File: config.mk
export PLATFORM = ihp-sg13g2
export DESIGN_NAME = store_unit
export DESIGN_NICKNAME = d
export VERILOG_FILES = /design/src/rtl/store_unit.sv
export SDC_FILE = /design/constraint.sdc
export NUM_CORES = 1
export LEC_CHECK = 0
export BUFFER_PORTS_ARGS = -buffer_cell sg13g2_buf_2
export CORE_ASPECT_RATIO = 1.25
export CORE_MARGIN = 18
export CORE_UTILIZATION = 49
export CTS_CLUSTER_DIAMETER = 150
export DETAILED_ROUTE_END_ITERATION = 7
export PLACE_DENSITY = 0.84
export SLEW_MARGIN = 5
export SYNTH_ARGS = -nofsm -noshare
export SYNTH_HDL_FRONTEND = slang
export SYNTH_SLANG_ARGS = --single-unit
File: constraint.sdc
create_clock -name clk -period 1.85 [get_ports clk]
set_clock_uncertainty 0.2 [all_clocks]
set_input_delay 0.2775 -clock clk [delete_from_list [all_inputs] [get_ports clk]]
set_output_delay 0.2775 -clock clk [all_outputs]
set_load 0.005 [all_outputs]
File: src/rtl/store_unit.sv
// Read-modify-write store unit: word stores write directly, byte/halfword stores
// read the containing word, merge the new lane(s) in and write the word back.
module store_unit (
  input  logic        clk,
  input  logic        reset_n,
  input  logic        Start,
  input  logic [1:0]  StoreSize,
  input  logic [31:0] Addr,
  input  logic [31:0] StoreData,
  input  logic [31:0] MemDataIn,
  output logic [31:0] MemAddr,
  output logic        MemWR,
  output logic [31:0] MemDataOut,
  output logic        Busy,
  output logic        Done,
  output logic        AlignErr
);

  localparam logic [1:0] SZ_WORD = 2'b00;
  localparam logic [1:0] SZ_HALF = 2'b01;
  localparam logic [1:0] SZ_BYTE = 2'b10;

  typedef enum logic [2:0] {IDLE, READ, WAIT, WRITE, DONE, ERR} state_t;

  state_t      state;
  logic [31:0] addr_q;
  logic [1:0]  size_q;
  logic [15:0] data_q;
  logic [31:0] merge_q;

  function automatic logic misaligned(input logic [1:0] size, input logic [1:0] lo);
    logic bad;
    case (size)
      SZ_WORD: bad = (lo != 2'b00);
      SZ_HALF: bad = lo[0];
      SZ_BYTE: bad = 1'b0;
      default: bad = 1'b1;
    endcase
    misaligned = bad;
  endfunction

  // Little-endian lanes: byte lane k = lo, halfword lane h = lo[1].
  function automatic logic [31:0] merge_word(input logic [31:0] word, input logic [15:0] data,
                                             input logic [1:0] size, input logic [1:0] lo);
    logic [31:0] w;
    w = word;
    if (size == SZ_BYTE) begin
      case (lo)
        2'd0:    w[7:0]   = data[7:0];
        2'd1:    w[15:8]  = data[7:0];
        2'd2:    w[23:16] = data[7:0];
        default: w[31:24] = data[7:0];
      endcase
    end else if (lo[1]) begin
      w[31:16] = data;
    end else begin
      w[15:0] = data;
    end
    merge_word = w;
  endfunction

  // Address and write data are gated by registered flags so reset zeroes them at once.
  assign MemAddr    = Busy  ? {addr_q[31:2], 2'b00} : 32'd0;
  assign MemDataOut = MemWR ? merge_q : 32'd0;

  always_ff @(posedge clk or negedge reset_n) begin
    if (!reset_n) begin
      state    <= IDLE;
      addr_q   <= '0;
      size_q   <= '0;
      data_q   <= '0;
      merge_q  <= '0;
      MemWR    <= 1'b0;
      Busy     <= 1'b0;
      Done     <= 1'b0;
      AlignErr <= 1'b0;
    end else begin
      MemWR    <= 1'b0;
      Done     <= 1'b0;
      AlignErr <= 1'b0;
      unique case (state)
        IDLE: begin
          if (Start) begin
            addr_q <= Addr;
            size_q <= StoreSize;
            data_q <= StoreData[15:0];
            Busy   <= 1'b1;
            if (misaligned(StoreSize, Addr[1:0])) begin
              AlignErr <= 1'b1;
              state    <= ERR;
            end else if (StoreSize == SZ_WORD) begin
              merge_q <= StoreData;
              MemWR   <= 1'b1;
              state   <= WRITE;
            end else begin
              state <= READ;
            end
          end
        end
        READ:  state <= WAIT;
        WAIT: begin
          merge_q <= merge_word(MemDataIn, data_q, size_q, addr_q[1:0]);
          MemWR   <= 1'b1;
          state   <= WRITE;
        end
        WRITE: begin
          Done  <= 1'b1;
          state <= DONE;
        end
        DONE, ERR: begin
          Busy  <= 1'b0;
          state <= IDLE;
        end
        default: begin
          Busy  <= 1'b0;
          state <= IDLE;
        end
      endcase
    end
  end

endmodule

File: ihp-sg13g2_excerpts/config.mk
# Some lines of ihp-sg13g2/config.mk
# The design's config.mk overrides what is set with ?=.
export DONT_USE_CELLS += \
sg13g2_lgcp_1 \
sg13g2_sighold \
sg13g2_slgcp_1 \
sg13g2_dfrbp_2
export IO_PLACER_V ?= Metal2
export IO_PLACER_H ?= Metal3
export MIN_ROUTING_LAYER    ?= Metal2
export MAX_ROUTING_LAYER    ?= Metal5
File: ihp-sg13g2_excerpts/tech.lef
# Some lines of ihp-sg13g2/lef/sg13g2_tech.lef
LAYER Metal2
  TYPE ROUTING ;
  DIRECTION VERTICAL ;
  PITCH 0.48 ;
  WIDTH 0.20 ;
END Metal2
LAYER Metal3
  TYPE ROUTING ;
  DIRECTION HORIZONTAL ;
  PITCH 0.42 ;
  WIDTH 0.20 ;
END Metal3
LAYER Metal4
  TYPE ROUTING ;
  DIRECTION VERTICAL ;
  PITCH 0.48 ;
  WIDTH 0.20 ;
END Metal4
LAYER Metal5
  TYPE ROUTING ;
  DIRECTION HORIZONTAL ;
  PITCH 0.42 ;
  WIDTH 0.20 ;
END Metal5
# Some lines of ihp-sg13g2/lef/sg13g2_stdcell.lef
SITE CoreSite
  CLASS CORE ;
  SIZE 0.48 BY 3.78 ;
END CoreSite
File: ihp-sg13g2_excerpts/setRC.tcl
# Some lines of ihp-sg13g2/setRC.tcl
# Resistance in kohm and capacitance in pF, per um of wire. Final timing uses extracted values instead.
set_layer_rc -layer Metal2 -resistance 2.53519E-03 -capacitance 1.69121E-04
set_layer_rc -layer Metal3 -resistance 1.54329E-03 -capacitance 1.82832E-04
set_layer_rc -layer Metal4 -resistance 6.31424E-04 -capacitance 1.66454E-04
set_layer_rc -layer Metal5 -resistance 6.84051E-04 -capacitance 8.57431E-05
set_wire_rc -signal -resistance 2.07259E-03 -capacitance 1.73072E-04
set_wire_rc -clock -resistance 2.48603E-03 -capacitance 1.44812E-04
File: ihp-sg13g2_excerpts/cells.lib
/* An excerpt, not the whole library; the values are those that the flow read. It holds, for a
   selection of cell families, the type with the most instances after synthesis (run 1). It also
   covers part of the worst setup path after synthesis (run 1). Some of that path's arcs have their
   delay table, with only the index points near the path's slews and loads. Where several tables fit
   an arc's edges, the slowest sets its delay; tables that set no delay on this path are left out.
   Other cells, attributes and tables are omitted. */
/* ihp-sg13g2/lib/sg13g2_stdcell_typ_1p20V_25C.lib */
library (sg13g2_stdcell_typ_1p20V_25C) {
  delay_model : table_lookup;
  capacitive_load_unit (1,pf);
  leakage_power_unit : "1pW";
  time_unit : "1ns";
  voltage_unit : "1V";
  nom_temperature : 25;
  nom_voltage : 1.2;
  operating_conditions (sg13g2_stdcell_typ_1p20V_25C) {
    process : 1;
    temperature : 25;
    voltage : 1.2;
  }
  lu_table_template (TIMING_DELAY_7x7ds1) {
    variable_1 : input_net_transition;
    variable_2 : total_output_net_capacitance;
  }
  cell (sg13g2_a21o_1) {
    area : 12.7008;
    pin (X) {
      direction : "output";
      function : "((A1*A2)+B1)";
      timing () {
        related_pin : "A2";
        timing_sense : positive_unate;
        timing_type : combinational;
        when : "!B1";
        cell_fall (TIMING_DELAY_7x7ds1) {
          index_1 ("0.0186, 0.0966");
          index_2 ("0.001, 0.0234, 0.039");
          values ( \
            "0.100553, 0.165033, 0.201213", \
            "0.131804, 0.196942, 0.23306" \
          );
        }
      }
    }
    pin (A1) {
      direction : "input";
      capacitance : 0.00271758;
    }
    pin (A2) {
      direction : "input";
      capacitance : 0.00280734;
    }
    pin (B1) {
      direction : "input";
      capacitance : 0.00263163;
    }
  }
  cell (sg13g2_and2_1) {
    area : 9.072;
    cell_leakage_power : 137.61;
    pin (X) {
      direction : "output";
      function : "(A*B)";
    }
    pin (A) {
      direction : "input";
      capacitance : 0.00254256;
    }
    pin (B) {
      direction : "input";
      capacitance : 0.00253612;
    }
  }
  cell (sg13g2_buf_4) {
    area : 14.5152;
    pin (X) {
      direction : "output";
      function : "A";
      timing () {
        related_pin : "A";
        timing_sense : positive_unate;
        timing_type : combinational;
        cell_fall (TIMING_DELAY_7x7ds1) {
          index_1 ("0.0186, 0.0966");
          index_2 ("0.001, 0.0936, 0.156");
          values ( \
            "0.0624446, 0.126646, 0.162059", \
            "0.0998451, 0.165055, 0.200625" \
          );
        }
      }
    }
    pin (A) {
      direction : "input";
      capacitance : 0.00370215;
    }
  }
  cell (sg13g2_dfrbpq_1) {
    area : 48.9888;
    cell_leakage_power : 510.516;
    pin (Q) {
      direction : "output";
      function : "IQ";
    }
    pin (CLK) {
      direction : "input";
      capacitance : 0.00276968;
    }
    pin (D) {
      direction : "input";
      capacitance : 0.00141962;
    }
    pin (RESET_B) {
      direction : "input";
      capacitance : 0.00508666;
    }
    ff (IQ,IQN) {
      clear : "RESET_B'";
      clocked_on : "CLK";
      next_state : "D";
    }
  }
  cell (sg13g2_mux2_1) {
    area : 18.144;
    cell_leakage_power : 246.339;
    pin (X) {
      direction : "output";
      function : "(!S*A0)+(S*A1)";
      timing () {
        related_pin : "S";
        timing_sense : positive_unate;
        timing_type : combinational;
        when : "(!A0 * A1)";
        cell_fall (TIMING_DELAY_7x7ds1) {
          index_1 ("0.0186, 0.0966");
          index_2 ("0.001, 0.0234");
          values ( \
            "0.108231, 0.174103", \
            "0.13872, 0.20482" \
          );
        }
      }
    }
    pin (A0) {
      direction : "input";
      capacitance : 0.00278055;
    }
    pin (A1) {
      direction : "input";
      capacitance : 0.00288461;
    }
    pin (S) {
      direction : "input";
      capacitance : 0.00505031;
    }
  }
  cell (sg13g2_nand3_1) {
    area : 9.072;
    pin (Y) {
      direction : "output";
      function : "!(A*B*C)";
      timing () {
        related_pin : "C";
        timing_sense : negative_unate;
        timing_type : combinational;
        cell_fall (TIMING_DELAY_7x7ds1) {
          index_1 ("0.0966, 0.174");
          index_2 ("0.001, 0.0234, 0.039");
          values ( \
            "0.0828929, 0.223763, 0.317191", \
            "0.099889, 0.250183, 0.344842" \
          );
        }
      }
    }
    pin (A) {
      direction : "input";
      capacitance : 0.00287977;
    }
    pin (B) {
      direction : "input";
      capacitance : 0.00300949;
    }
    pin (C) {
      direction : "input";
      capacitance : 0.00297917;
    }
  }
  cell (sg13g2_nor4_2) {
    area : 21.7728;
    pin (Y) {
      direction : "output";
      function : "!(A+B+C+D)";
      timing () {
        related_pin : "A";
        timing_sense : negative_unate;
        timing_type : combinational;
        cell_rise (TIMING_DELAY_7x7ds1) {
          index_1 ("0.0186, 0.0966");
          index_2 ("0.001, 0.0468");
          values ( \
            "0.111204, 0.386114", \
            "0.13666, 0.41212" \
          );
        }
      }
    }
    pin (A) {
      direction : "input";
      capacitance : 0.00575888;
    }
    pin (B) {
      direction : "input";
      capacitance : 0.00571716;
    }
    pin (C) {
      direction : "input";
      capacitance : 0.00567206;
    }
    pin (D) {
      direction : "input";
      capacitance : 0.00553397;
    }
  }
}
# Word-level counts from Yosys, hierarchy flattened
# Index checks and enable logic that the tools add are counted.
[classes]
n_addsub = 0
mul = 0
n_div = 0
n_lt_le_gt_ge = 0
n_eq_ne = 11
n_shift = 0
n_mux = 30
bitwise_logic = 1
n_reduce_logical = 10
[ops]
columns = ["op", "count"]
rows = [
  ["$mux 32", 6],
  ["$pmux 32 s2", 1],
  ["$mux 16", 2],
  ["$mux 8", 4],
  ["$pmux 3 s4", 1],
  ["$mux 1", 10],
  ["$eq 2x2->1 const B", 3],
  ["$eq 3x2->1 const B", 2],
  ["$mux 3", 2],
  ["$ne 2x2->1 const B", 3],
  ["$reduce_or 3->1", 2],
  ["$eq 2x1->1 const B", 2],
  ["$logic_not 2->1", 2],
  ["$pmux 1 s2", 2],
  ["$reduce_and 2->1", 2],
  ["$reduce_and 4->1", 1],
  ["$reduce_bool 2->1", 2],
  ["$eq 3x1->1 const B", 1],
  ["$logic_not 3->1", 1],
  ["$pmux 1 s3", 1],
  ["$mux 2", 1],
  ["$not 1->1", 1],
]
[word_totals]
register_bits = 89
latch_bits = 0
ramBits = 0
mem_bits_ro = 0
inputBits = 101
output_inout_bits = 68
elab_cells = 61
memories = 0

# Logic depth before layout (Yosys ltp)
# Gate-level depths: netlist (run 1).
[logic_depth]
depth_word = 7
mapped_depth = 6
mapped_depth_nobuf = 4

# Worst setup path before layout (run 1)
# Ideal clock, no wire load.
[synth_timing]
path_kind = "input -> register"
start = "in StoreSize[0]"
end = "reg merge_q[10]"
setup_time_ns = 0.119
arrival_time_ns = 0.989
setup_slack_ns = 0.542
cell_stages = 6
n_path_buf = 2
cell_sequence = "nor4_2 nand3_1 buf_4 buf_8 mux2_1 a21o_1"
[synth_via]
elab_chain_cells = 6
[synth_rtl]
columns = ["item", "line_no", "source"]
rows = [
  ["from (decl)", "7", "input logic [1:0] StoreSize,"],
  ["$eq 2x2->1 (tied with other cells)", "33", "case (size)"],
  ["$pmux 1 s3", "33", ""],
  ["$mux 1", "83", "if (Start) begin"],
  ["$mux 1", "81", "unique case (state)"],
  ["$ne 2x2->1 (no line)", "--", ""],
  ["$reduce_and 4->1 (no line) *", "--", ""],
  ["to (signal assigned)", "92", "merge_q <= StoreData;"],
  ["to (signal assigned)", "102", "merge_q <= merge_word(MemDataIn, data_q, size_q, addr_q[1:0]);"],
  ["to (decl)", "29", "logic [31:0] merge_q;"],
]
# Mark *: on every way between the ends. The rest lies on a longest branch, timed or not. The select of a mux whose other input is x is not followed.
# A chain may end at the register's enable or synchronous reset.

# Worst setup path after layout (run 1)
[layout_timing]
start = "reg state[2]"
end = "reg merge_q[22]"
[layout_via]
elab_chain_cells = 3
[layout_rtl]
columns = ["item", "line_no", "source"]
rows = [
  ["from (decl)", "25", "state_t state;"],
  ["from (signal assigned)", "68", "state <= IDLE;"],
  ["from (signal assigned)", "90", "state <= ERR;"],
  ["from (signal assigned)", "94", "state <= WRITE;"],
  ["$eq 3x2->1 or $logic_not 3->1 (tied branches)", "81", ""],
  ["$reduce_bool 2->1 (no line) or $ne 2x2->1 (tied branches)", "--", ""],
  ["$reduce_and 4->1 (no line)", "--", ""],
]
# Parallel ways exist; a longest one is shown, timed or not.

# Cells and area after synthesis (run 1), for the excerpt's cell types
[synth_cell_usage]
columns = ["cell", "count", "area_um2"]
rows = [
  ["dfrbpq_1", 89, 4360.0],
  ["mux2_1", 79, 1433.4],
  ["and2_1", 63, 571.5],
  ["nand3_1", 35, 317.5],
  ["a21o_1", 16, 203.2],
  ["nor4_2", 1, 21.8],
  ["buf_4", 1, 14.5],
  ["types not in the excerpt (18)", 164, 1431.6],
  ["all cells", 448, 8353.5],
]

# Slew, load and delay along the worst setup path after synthesis (run 1)
# Ideal clock, no wire load.
[synth_launch]
path_kind = "input -> register"
port_arrival_ns = 0.2775
[synth_path_arcs]
columns = ["cell", "arc", "edges", "input_transition_ns", "load_pF", "cell_delay_ns"]
rows = [
  ["nor4_2", "A to Y", "fall to rise", 0.0000, 0.0119, 0.1703],
  ["nand3_1", "C to Y", "rise to fall", 0.1596, 0.0036, 0.1136],
  ["buf_4", "A to X", "fall to fall", 0.0649, 0.0344, 0.1081],
  ["buf_8", "A to X", "fall to fall", 0.0419, 0.0500, 0.0915],
  ["mux2_1", "S to X", "fall to fall", 0.0348, 0.0028, 0.1197],
  ["a21o_1", "A2 to X", "fall to fall", 0.0347, 0.0014, 0.1082],
]
[synth_path_end]
arrival_time_ns = 0.9890
required_time_ns = 1.5309
setup_slack_ns = 0.5419

==> results of run 1 <==
[placed cells by master, fill, tap and decap left out, drive strengths merged, types with 4 or more instances in the layout]
master       netlist  routed
dlygate4sd3        0      60
nand3             35      35
nor2b             13      13
a21oi              4       4
nand4             11      11
dfrbpq            89      89
nor2              12      12
nand2             15      15
mux2              79      79
o21ai              6       6
buf               38     241
a21o              16      16
and2              63      63
a221oi            21      21
inv               38      45
[worst paths after layout]
kind | start | to | cells past startpoint
max in group asynchronous | reset_n | merge_q[0] | 4
min | Start | state[0] | 3
max | state[2] | merge_q[22] | 7
min reg2reg | addr_q[5] | addr_q[5] | 1
min in group asynchronous | reset_n | state[2] | 2
max reg2reg | state[2] | merge_q[22] | 7
[logic make-up (layout without fill, tap and decap cells)]
group                  count (synthesis)  count (layout)
flip-flops                            89              89
other                                  1               2
buffers and inverters                 76             346
multiplexers                          79              79
AO/OA/AOI/OAI                         47              47
AND/OR/NAND/NOR                      156             156
[worst max-delay path, cell delays in order, from the launching register on]
cell and delay [ps]:
dfrbpq_1 200, nor2_2 130, nand3_1 150, buf_2 180, buf_1 140, nand3_1 70
nand4_1 110, dlygate4sd3_1 410
[sequential cells by signal, summed over array words and instances (netlist names)]
signal    cells
addr_q       32
Done          1
size_q        2
Busy          1
AlignErr      1
MemWR         1
data_q       16
merge_q      32
state         3
[routing by layer]
metal,up-vias,track usage
Metal5,-,0
Metal4,0,0.00492
Metal3,152,0.141
Metal2,1972,0.290
Metal1,2145,-
[final cells by class]
type                    count  area (um2)
tie cells                   2        14.5
multi-input cells         282        3440
repair buffers            284        2930
flip-flops and latches     89        4360
clock inverters             7        38.1
clock buffers              17         749
inverters                  38         207
fillers                   728        4940
[per-stage QoR]
step | total power (W) | setup WS (ps)
final | 0.00910 | 147
after global routing | 0.00954 | 57.5
after CTS | 0.00908 | 54.7
after detailed placement | 0.00707 | 138
after global placement | 0.00693 | 217
after floorplan | 0.00603 | 542
[power breakdown]
group | switching, W | internal, W | total (W)
logic | 0.00127 | 0.00160 | 0.00287
registers | 0.000423 | 0.00394 | 0.00436
clock network | 0.000573 | 0.00130 | 0.00188
[repair_timing]
| action | 4_1_cts | 5_1_grt |
|---|---|---|
| resized for setup | 0 | 1 |
| endpoints found under the hold margin | 64 | 2 |
| setup buffers | 0 | 1 |
| endpoints found under the setup margin | 0 | 2 |
| hold buffers | 58 | 2 |
==> results.yml, run 1 <==
status:
  run_status: "complete, but fails checks"
  violations: "fanout limit"
logic_synthesis:
  synth-simple-area-share: 0.168
  synthMostInstantiatedCell: "dfrbpq_1"
  synth_top_area_cell: "dfrbpq_1"
  synth_top_flop_cell: "dfrbpq_1"
  yosys.cell_types.count: 25
  synthMuxAreaShare: 0.172
  synth_top_area_frac: 0.522
  synthCells: 448
  synth-xor-area-share: 0
  syn_avg_cell_area_um2: 18.6
  ys_ff_latch: 89
  netlist_area_mm2: 0.00835
  synth_compound_area_frac: 0.0723
  ys_seq_area_frac: 0.522
  ys_top_cells_by_area: "dfrbpq_1, mux2_1, and2_1"
  synth_warnings: 1
  synth_comb_area_leader: "multiplexers"
  synthTopCellsByCount: "dfrbpq_1, mux2_1, and2_1"
floorplan:
  ios: 169
  num_rows: 38
  die_area_mm2: 0.0278
  die_h_um: 182
  fp.dieW_um: 153
  core_mm2: 0.0167
  initial_core_util: 0.501
  taps: 0
clocking:
  clockBufferDepth: 2
  cts_tree: "done"
  cts_buffers: 17
  cts_num_sinks: 89
  clk_latency_ps: 290
  clkTransAtPathRegs_ps: 30
  cts-root-buf: "buf_8"
  h-tree-depth: 4
route:
  vias: 4269
  dr_wl_metal4_mm: 1.06
  wl_per_cell_um: 29.8
  postRouteAntennaNets: 0
  firstDrtPassIters: 4
  top_layer: "Metal4"
  first_iter_violations: 280
  routed-wl-metal3_mm: 8.35
  drt-vias-per-instance: 5.94
  drt-metal2-wl_mm: 12.0
  drc: 0
  wl_mm: 21.4
sta:
  grt_setup_unrepaired: "false"
  tns_ps: 0
  post-route-period-util: 0.921
  setup_viol: 0
  final_hold_viol_count: 0
  whs_ps: 14.0
  tightest_slew_ps: 449
  fmax_mhz: 587
  drv_fanout: 1
  finalMaxSlewViolations: 0
  slew_headroom: 0.821
  period_minus_slack_ps: 1700
critical_path:
  startpoint_type: "register"
  arrival_ps: 1680
  worstPathMaxFanout: 8
  critPathCaptureType: "register"
  critPathKind: "register to register"
  r2r_slack_ps: 150
  worstPathRequired_ps: 1820
global_routing:
  overflow: 0
  grtUsageTotal: 0.104
  antenna_found_initial: 0
  grt_max_degree: 17
  grt_first_pass_wirelength_mm: 32.3
  grt_pass1_vias: 4385
pwr:
  cellPowerDensity_mw_per_mm2: 775
  vdd_ir_drop_max_uv: 9180
  cellLeakagePower_nw: 421
finish:
  final_nets: 815
  area_growth_pct: 40.6
  utilization: 0.704
  final_layout_size_suffix_gt1_frac: 0.271
  num_antenna_cells: 0
  fin_cells: 719
  stdcell_area_mm2: 0.0117
placed_design:
  port_buffers: 166
  routabilityCongestion: 0.579
  hpwl_mm: 16.2
  placed_area_mm2: 0.00997
  place_inst: 634
job:
  maxCapViolCount: 0
hold_path:
  min_path_type: "primary input to register"
(Power assumes the default switching activity.)
==> run 2: changes to the inputs <==
ABC_AREA = 1   (was default)
PLACE_DENSITY = 0.82   (was 0.84)
==> results.yml, run 2 <==
status:
  run_status: "complete, but fails checks"
  violations: "fanout limit"
clocking:
  clk_latency_ps: 310
  cts_num_sinks: 89
  cts-root-buf: "buf_8"
  cts_tree: "done"
  clockBufferDepth: 2
  h-tree-depth: 4
  cts_buffers: 17
  clkTransAtPathRegs_ps: 30
critical_path:
  r2r_slack_ps: 300
  r2r-end: "data_q[0]"
  worstPathRequired_ps: 1810
  timing.rr.start: "state[1]"
  critPathCaptureType: "register"
  worstPathMaxFanout: 8
  arrival_ps: 1620
  startpoint_type: "primary input"
  ff2ff_path_depth: 6
  critPathKind: "primary input to register"
finish:
  final_layout_size_suffix_gt1_frac: 0.231
  final_nets: 1105
  regArea_mm2: 0.00436
  fin_cells: 1009
  final_cell_mix: "nand2_1, buf_2, inv_1"
  fillers: 1035
  num_antenna_cells: 0
  layout_commonest_cell: "nand2_1"
  area_growth_pct: 30.8
  multi_input_area_mm2: 0.00423
  largestRegisters: "addr_q x32, merge_q x32, data_q x16"
sta:
  drv_fanout: 1
  fmax_mhz: 602
  post-route-period-util: 0.898
  final_hold_viol_count: 0
  finalMaxSlewViolations: 0
  grt_setup_unrepaired: "false"
  tns_ps: 0
  slew_headroom: 0.869
  setup_viol: 0
  period_minus_slack_ps: 1660
  tightest_slew_ps: 329
floorplan:
  taps: 0
  fp.dieW_um: 163
  core_mm2: 0.0196
  initial_core_util: 0.503
  die_h_um: 195
  ios: 169
  num_rows: 41
  die_area_mm2: 0.0318
route:
  wl_mm: 24.9
  vias: 5547
  firstDrtPassIters: 4
  wl_per_cell_um: 24.7
  first_iter_violations: 304
  postRouteAntennaNets: 0
  drc: 0
  drt-vias-per-instance: 5.50
global_routing:
  grtUsageTotal: 0.104
  grt_first_pass_wirelength_mm: 37.2
  overflow: 0
  grt_pass1_vias: 5467
  antenna_found_initial: 0
  grt_max_degree: 17
pwr:
  comb_power_share: 0.372
  p_int_w: 0.00674
  vdd_ir_drop_max_uv: 15400
  p_sw_frac: 0.315
  cellPowerDensity_mw_per_mm2: 761
  power_w: 0.00984
  p_seq_frac: 0.435
  switchingPower_w: 0.00310
  clockPowerShare: 0.193
  cellLeakagePower_nw: 503
logic_synthesis:
  synth_top_area_cell: "dfrbpq_1"
  ys_ff_latch: 89
  synth_top_flop_cell: "dfrbpq_1"
  syn_avg_cell_area_um2: 13.4
  synth_top_area_frac: 0.441
  ys_seq_area_frac: 0.441
  ys_top_cells_by_area: "dfrbpq_1, nand2_1, inv_1"
  yosys.cell_types.count: 24
  synthCells: 737
  netlist_area_mm2: 0.00989
  synthTopCellsByCount: "nand2_1, inv_1, dfrbpq_1"
  synthMostInstantiatedCell: "nand2_1"
  synth_warnings: 1
job:
  maxCapViolCount: 0
placed_design:
  routabilityCongestion: 0.523
  hpwl_mm: 18.7
  place_inst: 941
  port_buffers: 166
hold_path:
  min_to: "addr_q[1]"
  min_path_type: "primary input to register"
  worstHoldStart: "Addr[1]"
  hold_path_depth: 3
run 2: cell count changes in the layout (fill, tap and decap cells not counted), sizes merged, moves of 9 or more:
cell and delta:
nand2 +171, inv +88, nor2 +83, and2 -63, a21oi +49, mux2 -49
nand3 +27, buf +26, a221oi -20, a21o -16, dlygate4sd3 -16, nand2b +9
run 2: how the worst max path moves through the flow:
stage             endpoint    startpoint  cells after the start  slack, ps
3_3_place_gp    addr_q[19]      state[1]                      5        320
3_5_place_dp    merge_q[8]  StoreSize[1]                      9        280
5_1_grt        merge_q[10]  StoreSize[1]                     10         90
2_1_floorplan  merge_q[24]       Addr[1]                      8        690
4_1_cts         merge_q[9]  StoreSize[1]                     10        210
6_report       merge_q[10]       Addr[0]                     10        190
run 2: cell type report:
type / instances / share of cell area
Sequential cell: 89 / 0.337
Tie cell: 2 / 0.00112
Clock buffer: 17 / 0.0579
Timing Repair Buffer: 294 / 0.220
Multi-Input combinational cell: 474 / 0.327
Clock inverter: 7 / 0.00295
Inverter: 126 / 0.0543
run 2: metrics by stage:
stage | util | cell area (um2) | setup slack [ps] | hold slack (ps)
finish | 0.659 | 12900 | 189 | 26.6
global route | 0.659 | 12900 | 90.2 | 7.84
CTS | 0.651 | 12800 | 214 | 7.03
detailed placement | 0.582 | 11400 | 277 | 90.6
global placement | 0.582 | 11400 | 322 | 88.5
floorplan | - | 9890 | 686 | 70.4
run 2: cell families after synthesis:
group           Yosys count  synth area share
compound gates           68            0.0631
buf+inv                 173             0.131
flops                    89             0.441
mux                      30            0.0551
other cells               1          0.000734
simple gates            376             0.309
run 2: worst max-delay path, cell delays in order:
cell and delay [ps]:
dlygate4sd3_1 370, buf_2 90, nor2_2 60, nand3_1 150
nand2_2 130, nand2_2 130, inv_4 70, buf_1 210
nor2_2 60, a21oi_1 70
run 2: routing by layer:
layer | vias to the layer above | part of all wire | wire (um) | track usage
Metal5 | - | 0 | 0 | 0
Metal4 | 0 | 0.039 | 977 | 0.00304
Metal3 | 157 | 0.42 | 10300 | 0.154
Metal2 | 2527 | 0.55 | 13600 | 0.272
Metal1 | 2863 | - | - | -
run 2: what timing repair did:
action,4_1_cts,5_1_grt
endpoints found under the setup margin,0,0
setup buffers,0,0
gates resized for setup,0,0
endpoints found under the hold margin,35,9
hold buffers,35,9
run 2: power by group through the flow:
| stage | sequential, W | combinational, W | clock (W) |
|---|---|---|---|
| 2_1_floorplan | 0.00415 | 0.00260 | 0 |
| 3_3_place_gp | 0.00428 | 0.00341 | 0 |
| 4_1_cts | 0.00427 | 0.00359 | 0.00192 |
| 3_5_place_dp | 0.00428 | 0.00351 | 0 |
| 5_1_grt | 0.00435 | 0.00407 | 0.00201 |
| 6_report | 0.00428 | 0.00366 | 0.00190 |
==> run 3: changes to the inputs <==
CELL_PAD_IN_SITES_DETAIL_PLACEMENT = 2   (was default)
CELL_PAD_IN_SITES_GLOBAL_PLACEMENT = 2   (was default)
CORE_UTILIZATION = 35   (was 49)
PLACE_DENSITY = 0.94   (was 0.82)
==> results.yml, run 3 (synthesis gave the netlist of run 2 again) <==
pwr:
  p_seq_frac: 0.424
  cellPowerDensity_mw_per_mm2: 804
  switchingPower_w: 0.00349
  p_int_w: 0.00674
  cellLeakagePower_nw: 998
  clockPowerShare: 0.192
  vdd_ir_drop_max_uv: 17800
  p_sw_frac: 0.342
  comb_power_share: 0.385
placed_design:
  dp_slack_ps: 225
  port_buffers: 166
  routabilityCongestion: 0.516
  hpwl_mm: 23.3
  place_inst: 934
status:
  violations: "fanout limit"
  run_status: "complete, but fails checks"
route:
  postRouteAntennaNets: 0
  vias: 5826
  drc: 0
  drt-vias-per-instance: 5.87
  wl_per_cell_um: 33.2
  wl_mm: 32.9
  firstDrtPassIters: 4
  first_iter_violations: 392
sta:
  final_hold_viol_count: 0
  period_minus_slack_ps: 1770
  drv_fanout: 1
  worst_slack_ps: 84.7
  slew_headroom: 0.831
  finalMaxSlewViolations: 0
  post-route-period-util: 0.954
  grt_setup_unrepaired: "false"
  fmax_mhz: 566
  tns_ps: 0
  whs_ps: 28.6
  setup_viol: 0
  tightest_slew_ps: 424
hold_path:
  min_path_type: "primary input to register"
finish:
  largestRegisters: "addr_q x32, merge_q x32, data_q x16"
  fin_cells: 992
  utilization: 0.459
  area_growth_pct: 28.8
  final_layout_size_suffix_gt1_frac: 0.236
  layout_commonest_cell: "nand2_1"
  num_antenna_cells: 0
  final_nets: 1088
  final_cell_mix: "nand2_1, buf_2, inv_1"
critical_path:
  critPathCaptureType: "register"
  worstPathMaxFanout: 8
  arrival_ps: 1730
  worstPathRequired_ps: 1820
  critPathKind: "primary input to register"
  startpoint_type: "primary input"
floorplan:
  num_rows: 49
  ios: 169
  die_area_mm2: 0.0417
  fp.dieW_um: 186
  die_h_um: 224
  core_mm2: 0.0277
  taps: 0
  initial_core_util: 0.356
global_routing:
  grtUsageTotal: 0.106
  grt_max_degree: 17
  antenna_found_initial: 0
  grt_pass1_vias: 6169
  overflow: 0
  grt_first_pass_wirelength_mm: 48.9
clocking:
  cts_buffers: 17
  cts_tree: "done"
  cts_num_sinks: 89
  cts_resized: 0
  clockBufferDepth: 2
  clk_latency_ps: 300
  h-tree-depth: 4
  clkTransAtPathRegs_ps: 30
  cts-root-buf: "buf_8"
job:
  maxCapViolCount: 0
## run 3: final timing paths
path | startpoint | slack, ps | cells after the start | endpoint
min | Addr[0] | 30 | 3 | addr_q[0]
max reg2reg | state[1] | 190 | 5 | addr_q[6]
max in group asynchronous | reset_n | 850 | 3 | addr_q[4]
min in group asynchronous | reset_n | 40 | 1 | merge_q[8]
max | StoreSize[1] | 80 | 10 | merge_q[25]
min reg2reg | merge_q[13] | 100 | 2 | merge_q[13]
## run 3: through the flow
step | cell area (um2) | power, W
6_report | 12700 | 0.0102
2_1_floorplan | 9890 | 0.00674
4_1_cts | 12700 | 0.0101
3_3_place_gp | 11400 | 0.00782
5_1_grt | 12700 | 0.0108
3_5_place_dp | 11400 | 0.00802
## run 3: power groups by stage
stage	Combinational [W]	Clock [W]	Sequential (W)
after floorplan	0.00260	0	0.00415
after global routing	0.00436	0.00207	0.00441
after global placement	0.00354	0	0.00428
final	0.00394	0.00196	0.00434
after CTS	0.00385	0.00198	0.00432
after detailed placement	0.00370	0	0.00432
## run 3: layer usage
layer / wire (um) / global-route usage / vias up
Metal1: - / - / 2835
Metal2: 19200 / 0.294 / 2837
Metal3: 12200 / 0.138 / 152
Metal4: 1520 / 0.00717 / 2
Metal5: 22 / 0 / -
## run 3: layout make-up
cell class	count	area, um2
flip-flops and latches	89	4360
multi-input cells	474	4230
repair buffers	277	2650
inverters	126	702
tie cells	2	14.5
fillers	1877	15000
clock inverters	7	38.1
clock buffers	17	749
## run 3: timing repair
item | 4_1_cts | 5_1_grt
setup buffers | 0 | 0
endpoints found under the hold margin | 34 | 0
hold buffers | 34 | 0
## run 3: critical path, cell delays in order
cell	delay, ps
dlygate4sd3_1	360
buf_2	90
nor2_2	90
nand3_1	200
nand2_2	100
nand2_2	120
inv_4	80
buf_1	240
nor2_2	80
nor2_1	80
